`src/rtl/reg_bank.sv`:
```
// Multi-register bank: accumulator write-back, one-cycle-staged memory loads,
// two combinational read ports and a full-bank shadow for save/restore/swap.
module reg_bank #(
  parameter int WIDTH  = 16,
  parameter int DEPTH  = 8,
  parameter bit BYPASS = 1'b1,
  localparam int AW    = $clog2(DEPTH)
) (
  input  logic             clk,
  input  logic             reset,
  input  logic             acc_op,
  input  logic [AW-1:0]    acc_addr,
  input  logic [WIDTH-1:0] acc_val,
  input  logic             load,
  input  logic [AW-1:0]    load_addr,
  input  logic [WIDTH-1:0] data_val,
  input  logic             shadow_save,
  input  logic             shadow_restore,
  input  logic [AW-1:0]    rd_addr_a,
  input  logic [AW-1:0]    rd_addr_b,
  output logic [WIDTH-1:0] rd_data_a,
  output logic [WIDTH-1:0] rd_data_b,
  output logic             load_pending,
  output logic             load_drop
);

  logic [WIDTH-1:0] regs   [DEPTH];
  logic [WIDTH-1:0] shadow [DEPTH];
  logic             pend_v;
  logic [AW-1:0]    pend_addr;
  logic [WIDTH-1:0] pend_data;

  logic acc_hits_pend;
  assign acc_hits_pend = acc_op && (acc_addr == pend_addr);

  // Per-register priority on each edge: restore, then accumulator, then load commit.
  always_ff @(posedge clk or posedge reset) begin
    if (reset) begin
      for (int i = 0; i < DEPTH; i++) begin
        regs[i]   <= '0;
        shadow[i] <= '0;
      end
      pend_v    <= 1'b0;
      pend_addr <= '0;
      pend_data <= '0;
      load_drop <= 1'b0;
    end else begin
      pend_v <= load;
      if (load) begin
        pend_addr <= load_addr;
        pend_data <= data_val;
      end

      load_drop <= pend_v && (shadow_restore || acc_hits_pend);

      for (int i = 0; i < DEPTH; i++) begin
        if (shadow_restore)
          regs[i] <= shadow[i];
        else if (acc_op && (acc_addr == AW'(i)))
          regs[i] <= acc_val;
        else if (pend_v && (pend_addr == AW'(i)))
          regs[i] <= pend_data;

        if (shadow_save)
          shadow[i] <= regs[i];
      end
    end
  end

  assign load_pending = pend_v;

  // Forwarding only covers the staged load; same-cycle accumulator writes show up next cycle.
  always_comb begin
    rd_data_a = regs[rd_addr_a];
    rd_data_b = regs[rd_addr_b];
    if (BYPASS && pend_v && (rd_addr_a == pend_addr))
      rd_data_a = pend_data;
    if (BYPASS && pend_v && (rd_addr_b == pend_addr))
      rd_data_b = pend_data;
    if (reset) begin
      rd_data_a = '0;
      rd_data_b = '0;
    end
  end

endmodule

```
`config.mk`:
```
export PLATFORM = ihp-sg13g2
export DESIGN_NAME = reg_bank
export DESIGN_NICKNAME = d
export VERILOG_FILES = /design/src/rtl/reg_bank.sv
export SDC_FILE = /design/constraint.sdc
export NUM_CORES = 1
export LEC_CHECK = 0
export ABC_CLOCK_PERIOD_IN_PS = 6900
export BUFFER_PORTS_ARGS = -buffer_cell sg13g2_buf_2
export CORE_MARGIN = 17
export CORE_UTILIZATION = 63
export CTS_BUF_LIST = sg13g2_buf_4 sg13g2_buf_8
export CTS_CLUSTER_DIAMETER = 200
export DETAILED_ROUTE_END_ITERATION = 10
export PLACE_DENSITY = 0.84
export SYNTH_ARGS = -nofsm -noshare
export SYNTH_HDL_FRONTEND = slang
export SYNTH_SLANG_ARGS = --single-unit
```
`constraint.sdc`:
```
create_clock -name clk -period 6.9 [get_ports clk]
set_input_delay 0.345 -clock clk [delete_from_list [all_inputs] [get_ports clk]]
set_output_delay 0.345 -clock clk [all_outputs]
set_load 0.01 [all_outputs]
```
---- After elaboration in Yosys (flattened, before gate mapping) ----
Index checks and enable logic that the tools add are counted.
Widths: inputs -> output; s select.
storage, ports and cells
  output and inout port bits .............. 34
  input bits .............................. 50
  register bits ........................... 277
cells by class
  equality and inequality tests ........... 17
  bitwise logic cells ..................... 2
  multiplexer cells ....................... 34
  magnitude comparators ................... 2
  reduce and logical (&&, ||, !) cells .... 31
operator list
  kind                number
  $mux 16             32
  $bmux 16 s3         2
  $eq 3x3->1 const B  8
  $reduce_bool 3->1   8
  $logic_and 1x1->1   20
  $eq 3x2->1 const B  4
  $eq 3x3->1          3
  $ge 4x4->1 const B  2
  $not 3->4           2
  $eq 3x1->1 const B  2
  $logic_not 3->1     2
  $logic_or 1x1->1    1

---- Logic depth before layout (Yosys ltp) ----
Gate-level depths: netlist of run 1.
  depth in word-level cells ............... 6
  depth in mapped cells ................... 8
  depth with buffers taken out ............ 4

---- Least setup slack after synthesis of run 1 ----
Ideal clock, no wire load.
  path kind ............................... input to output
  start ................................... input reset
  end ..................................... output rd_data_a[10]
  stages .................................. 4
  arrival time ............................ 4957 ps
  path buffers ............................ 1
  setup slack ............................. 1598 ps
  cells stage by stage .................... inv_1 -> buf_1 -> o21ai_1 -> a21oi_1
between the ends
  longest elaborated chain between the ends .. 1
RTL lines
  element             line  source
  start: declaration  10    input logic reset,
  $mux 16             80    if (reset) begin
  end: declaration    21    output logic [WIDTH-1:0] rd_data_a,
Every way passes these cells.

---- Worst setup path after layout of run 1 ----
  start ................................... input rd_addr_b[0]
  end ..................................... output rd_data_b[10]
between the ends
  longest elaborated chain between the ends .. 6
  elaborated cells between the ends (all ways) .. 8
RTL lines
  element                                      line  source
  start: declaration                           20    input logic [AW-1:0] rd_addr_b,
  $not 3->4 (not written as such)              75    rd_data_b = regs[rd_addr_b];
  $bmux 16 s3                                  75
  $mux 16 (not written as such) (2 in series)  75
  $mux 16 *                                    78    if (BYPASS && pend_v && (rd_addr_b == pend_addr))
  $mux 16 *                                    80
  end: declaration                             22    output logic [WIDTH-1:0] rd_data_b,
Mark *: on every way between the ends. The rest lies on a longest branch, timed or not. The select of a mux whose other input is x is not followed.

==> metrics.txt, run 1 <==
clock tree buffer depth 3; CTS Hold Bufs 0; Synth area leaders dfrbpq_1, mux2_1, mux4_1; Post-CTS Setup Inserts 0; Metal4 wire len 4.47 mm; CTS Sinks 277; vias in the first global route 13700; type of destination of the critical path output pin; nets@finish 1981; CP arrival 2.32 ns; post-synthesis cell area 0.0315 sq mm; fin util 66.0%; Metal2 WL 32.4 mm; cts repair resizes 0; tap cells 0; num ports 84; Fillers 2281; max_cap viols 0; Comb pwr share 15.9%; ANT cells 0; P_leak 1260 nW; Syn-to-layout area delta 2.48%; CTS root buf buf_8; antenna violations before repair 0; sequential area share after synthesis 43.1%; min Tclk post-route 2.66 ns; Syn Inst Count 1756; FF/Latch Area 0.0136 sq mm; routability cong. 0.503; Net Sw Frac 20.9%; Die Y 258 um; Clock power frac 21.6%; Max-slew headroom 67.9%; WL Metal3 28.4 mm; TritonCTS clock tree built; Seq cells post-synth 277; Period Utilization, post-route 38.6%; WP data required 6.55 ns; total power 4.37 mW; drt first pass iters 5; DIE WIDTH 258 um; critical-path maximum fanout 8; Highest Clock Rate 376 MHz; VDD IR max 2470 uV; Psw 914 uW; sequential share of power 62.5%; gr usage total 12.7%; CP startpoint kind input port; outcome completed; Final TNS setup 0 ns; routed wire length per instance 33.8 um; Clock Pin Slew Worst Setup and Hold Paths 0.03 ns; syn nets 1806; internal power 3.46 mW; Fin Clk Skew 0.00736 ns; max-slew violations 0; antenna viol nets, final 0; CTS buffer count 44; share of the synthesized area in the top cell type 43.1%; Worst Hold Depth 3; Final setup viols 0; Worst Reg-to-Reg Cells 7; H-tree depth 3; Core Area 0.0489 sq mm; RSZ-0062 raised after global routing false; First DRT Iteration DRCs 1215; largest net degree at the start of global routing 9; Yosys top cell by area dfrbpq_1; Primary FF master, synth dfrbpq_1; HPWL after detailed placement 50.5 mm; area occupied by multi-input gates 0.0148 sq mm; port bufs 83; grt total ovfl 0; Site Rows 58; kind of critical path input port to output pin; pins over their fanout limit 0; number of remaining DRC errors 0; Warnings, synthesis 1; PD cells 136 mW/mm^2; clock latency on the worst-skew pair 0.29 ns; overall routed net length 65.3 mm; effective utilization at floorplan 64.4%; post-synth cell types 25; first-pass GRT wire length 99.3 mm; Syn Area/Cell 17.9 sq um; share of cells above drive strength 1 7.13%; Via Count 14100; Fin Hold WS 0.221 ns; worst slew pin tran 0.804 ns; Hold Crit Class input port to flop; drt via density 7.29; die area 0.0663 sq mm; final hold vios 0
==> metrics by stage <==
stage | area [sq um] | setup slack (ns) | cells
2_1_floorplan | 31500 | 1.42 | 1756
3_3_place_gp | 31100 | 4.32 | 1885
3_5_place_dp | 31100 | 4.28 | 1885
4_1_cts | 32300 | 4.26 | 1935
5_1_grt | 32300 | 4.14 | 1935
6_report | 32300 | 4.24 | 1935
==> cell usage after synthesis, types with 4 or more instances <==
cell type	count
dfrbpq_1	277
nand2b_1	240
o21ai_1	191
a21oi_1	176
mux2_1	148
nand2_1	144
and3_1	112
nor3_1	112
buf_1	69
buf_8	65
mux4_1	64
buf_4	40
nor2b_1	35
buf_2	32
inv_1	18
xnor2_1	9
a221oi_1	8
and2_1	4
==> layout by cell type, fill, tap and decap left out <==
| master | n |
|---|---|
| o21ai_1 | 191 |
| nor2b_2 | 3 |
| and2_1 | 4 |
| nor3_1 | 112 |
| mux2_1 | 148 |
| buf_2 | 83 |
| nor2_1 | 1 |
| and4_1 | 1 |
| nand2b_1 | 240 |
| a221oi_1 | 8 |
| xnor2_1 | 9 |
| buf_8 | 50 |
| nand4_1 | 3 |
| a21oi_1 | 176 |
| and3_1 | 112 |
| mux4_1 | 64 |
| dfrbpq_1 | 277 |
| buf_1 | 254 |
| and2_2 | 1 |
| nor2_2 | 1 |
| inv_1 | 18 |
| nor2b_1 | 35 |
| nand2_1 | 144 |
==> sequential cells by signal, indices dropped and copies added (netlist names) <==
| name | count |
|---|---|
| load_drop | 1 |
| shadow | 128 |
| regs | 128 |
| pend_data | 16 |
| pend_addr | 3 |
| load_pending | 1 |
==> routing by layer <==
metal,track usage [%],share of wire (%),vias to the layer above
Metal5,0,0.087,-
Metal4,1.12,6.8,11
Metal3,19.7,43,640
Metal2,31.4,50,6674
Metal1,-,-,6776
==> kinds of logic (layout without fill, tap and decap cells) <==
| group | after synthesis | count (layout) | share of synthesized area (%) |
|---|---|---|---|
| XOR/XNOR | 9 | 9 | 0.415 |
| buffers and inverters | 226 | 405 | 9.82 |
| flip-flops | 277 | 277 | 43.1 |
| multiplexers | 212 | 212 | 16.3 |
| AO/OA/AOI/OAI | 375 | 375 | 10.9 |
| AND/OR/NAND/NOR | 657 | 657 | 19.5 |
==> cell type report <==
cell class | count | share of cell area (%)
Sequential cell | 277 | 42.0
Multi-Input combinational cell | 1253 | 45.9
Inverter | 18 | 0.304
Timing Repair Buffer | 337 | 8.05
Clock buffer | 50 | 3.65
==> worst max-delay path, stage by stage <==
cell and delay [ns]:
buf_2 0.06, buf_1 0.32, buf_1 0.28, buf_1 0.33, buf_1 0.33, mux4_1 0.30
nor2b_1 0.08, a21oi_1 0.08, a21oi_1 0.08, buf_2 0.10
==> final timing paths <==
kind	end	slack (ns)	startpoint
max	rd_data_b[10]	4.24	rd_addr_b[0]
min	pend_data[13]	0.22	data_val[13]
min reg2reg	shadow[0]	0.31	shadow[0]
max reg2reg	regs[37]	4.88	pend_addr[2]
min in group asynchronous	regs[124]	0.56	reset
max in group asynchronous	shadow[103]	4.89	reset
==> power by group through the flow <==
stage          clock network, mW  registers [mW]  logic [mW]
6_report                   0.947            2.73       0.695
5_1_grt                    0.998            2.76       0.753
4_1_cts                    0.941            2.73       0.686
3_5_place_dp                   0            2.74       0.681
3_3_place_gp                   0            2.73       0.656
2_1_floorplan                  0            2.70       0.591
No activity file was read; power rests on OpenSTA's default activity.
==> inputs of run 2 (changes only) <==
Settings changed: ABC_AREA set to 1, ABC_CLOCK_PERIOD_IN_PS 6900 to 2740, CORE_UTILIZATION 63 to 64.
Clock period 6.9 ns to 2.74 ns, I/O delays scaled along.
==> run 2 against run 1 <==
  * Clock skew grew 0.0098 ns
  * Global-route usage grew 2.1 points
  * Critical path type is now flop to output pin
  * Worst hold slack got worse by 0.20 ns
  * Power increased to 2.5 times the previous value
  * Clock power grew to 2.5 times the previous value
  * Final area rose by 6.9%
  * Die area increased by 4.2%
  * Core utilization up 0.61 points
  * Highest routed layer unchanged
  * Sequential power rose to 2.5 times the previous value
  * Critical endpoint is now rd_data_b[15]
  * Count of clock-buffer cells in the layout stayed put
==> metrics.txt, run 2 <==
Warnings, synthesis 1 (unchanged); worst hold path startpoint data_val[11]; Final setup viols 0 (unchanged); type of destination of the critical path output pin; crit-path cells inv_2, nor2_1, nor3_2, nand2_2, buf_1, nand2_1, nor2b_1, nor2_1, buf_2; P_leak 1280 nW (+1.9%); TritonCTS clock tree built; clock tree buffer depth 3 (unchanged); Synth area leaders dfrbpq_1, nand2_1, nand3_1; kind of critical path flop to output pin; most frequent cells in the layout nand2_1, buf_1, dfrbpq_1; Highest Clock Rate 545 MHz; H-tree depth 3 (unchanged); drt first pass iters 5 (unchanged); routed wire length per instance 30.0 um (-11%); crit path from pend_addr[0]; Seq cells post-synth 277 (unchanged); number of remaining DRC errors 0 (unchanged); max-slew violations 0 (unchanged); sequential area share after synthesis 40.5% (-2.6 points); antenna viol nets, final 0 (unchanged); grt total ovfl 0 (unchanged); die area 0.0691 sq mm (+4.2%); CTS Sinks 277 (unchanged); simple-gate share of the synthesized area 35.5% (+16 points); CP dominant cell by count nor2_1; overall routed net length 79.7 mm (+22%); Site Rows 60 (+3.4%); max_cap viols 0 (unchanged); syn nets 2469 (+37%); total power 11.0 mW (+150%); Core Area 0.0518 sq mm (+5.9%); nets@finish 2699 (+36%); compound-gate portion of the synthesized area 7.16% (-3.8 points); Final TNS setup 0 ns (unchanged); gr usage total 14.9% (+2.1 points); non-filler cells, final 2653 (+37%); Fin Hold WS 0.0265 ns (-0.195 ns); num ports 84 (unchanged); tap cells 0 (unchanged); post-synthesis cell area 0.0335 sq mm (+6.5%); Clock Pin Slew Worst Setup and Hold Paths 0.03 ns (about the same); CP arrival 1.70 ns (-0.62 ns); Yosys top cell by area dfrbpq_1; FF/Latch Area 0.0136 sq mm (unchanged); Period Utilization, post-route 67.0%; Fin Clk Skew 0.0172 ns (+0.00985 ns); First DRT Iteration DRCs 1965 (+62%); cts repair resizes 0 (unchanged); outcome completed; most common cell after layout, fill and taps aside nand2_1; routability cong. 0.543 (+7.9%); WP data required 2.60 ns (-3.95 ns); first-pass GRT wire length 120 mm (+20%); VDD IR max 6890 uV (+180%); most common cell in the synthesized netlist nand2_1; Post-CTS Setup Inserts 0 (unchanged); DIE WIDTH 263 um (+2.1%); CTS root buf buf_8; pins over their fanout limit 0 (unchanged); area occupied by multi-input gates 0.0161 sq mm (+8.7%); DP Worst Slack 1.06 ns (-3.22 ns); Fillers 2622 (+15%); largest net degree at the start of global routing 9 (unchanged); effective utilization at floorplan 64.7% (+0.38 points); multiplexer share of the synthesized area 5.19% (-11 points); fin util 66.6% (+0.61 points); drt via density 6.73 (-7.6%); delay-heaviest family, CP simple AND/OR/NAND/NOR gates; worst slew pin tran 0.393 ns (-0.411 ns); XOR/XNOR Fraction of Synth Area 0.130% (-0.28 points); Syn Area/Cell 13.9 sq um (-23%); PD cells 319 mW/mm^2 (+140%); CP startpoint kind flop; port bufs 83 (unchanged); post-placement cell area 0.0332 sq mm (+6.7%); Metal4 wire len 9.13 mm (+100%); Primary FF master, synth dfrbpq_1; share of the synthesized area in the top cell type 40.5% (-2.6 points); vias in the first global route 16300 (+19%); dpl cells 2594 (+38%); post-synth cell types 27 (+8.0%); RSZ-0062 raised after global routing false; final hold vios 0 (unchanged); biggest cell delay along the critical path 0.28 ns (-0.05 ns); largest family of logic cells by synthesized area simple AND/OR/NAND/NOR gates; min Tclk post-route 1.83 ns; Syn-to-layout area delta 2.82%; top flop regs regs: 128 flops, shadow: 128 flops, pend_data: 16 flops; top post-synthesis cells by count nand2_1, dfrbpq_1, nand3_1; antenna violations before repair 0 (unchanged); Syn Inst Count 2419 (+38%); Crit path buffers/inverters 3 (-3); Via Count 17900 (+27%); WL Metal3 34.0 mm (+20%); clock latency on the worst-skew pair 0.30 ns (about the same); Max-slew headroom 84.3% (+16 points); cell area after layout 0.0345 sq mm (+6.9%); worst setup margin 0.905 ns (-3.33 ns); Metal2 WL 36.1 mm (+11%); CP max stage cell dfrbpq_1; ANT cells 0 (unchanged); CTS buffer count 44 (unchanged); Die Y 263 um (+2.1%); Hold Crit Class input port to flop; HPWL after detailed placement 62.9 mm (+24%); share of cells above drive strength 1 11.0% (+3.8 points); RR Startpoint pend_addr[0]; critical-path maximum fanout 8 (unchanged)
## run 2: cell families (layout without fill, tap and decap cells)
logic type             after synthesis  after routing
flip-flops                         277            277
XOR/XNOR                             3              3
buffers and inverters              282            516
multiplexers                        96             96
AND/OR/NAND/NOR                   1506           1506
AO/OA/AOI/OAI                      255            255
## run 2: worst paths after layout
kind	end	slack, ns	depth (start not counted)
min in group asynchronous	regs[55]	0.37	3
worst max register to register	regs[116]	1.10	7
worst max-delay path	rd_data_b[15]	0.91	9
max in group asynchronous	pend_addr[1]	1.58	6
worst min register to register	shadow[53]	0.30	2
worst min-delay path	pend_data[11]	0.03	3
## run 2: final cells by class
| type | count | share of cell area (%) |
|---|---|---|
| Clock buffer | 50 | 3.42 |
| Inverter | 68 | 1.45 |
| Sequential cell | 277 | 39.3 |
| Timing Repair Buffer | 398 | 9.07 |
| Multi-Input combinational cell | 1860 | 46.7 |
## run 2: what timing repair did
| item | CTS | global route |
|---|---|---|
| hold endpoints to repair | 7 | 2 |
| hold buffers | 7 | 2 |
| endpoints found under the setup margin | 0 | 0 |
## run 2: per-layer routing
layer   vias to the layer above  GRT usage (%)  part of all wire, %
Metal1                     8430              -                    -
Metal2                     8177           36.6                   45
Metal3                     1229           22.4                   43
Metal4                       27           1.89                   11
Metal5                        -          0.185                 0.51
## run 2: tightest hold or removal path, cell delays in order
cell	delay [ns]
buf_2	0.06
nand2_1	0.04
o21ai_1	0.04
## run 2: power by group
group / switching [mW] / internal (mW)
sequential: 0.471 / 6.37
clock: 1.05 / 1.34
combinational: 1.05 / 0.715
total: 2.57 / 8.43
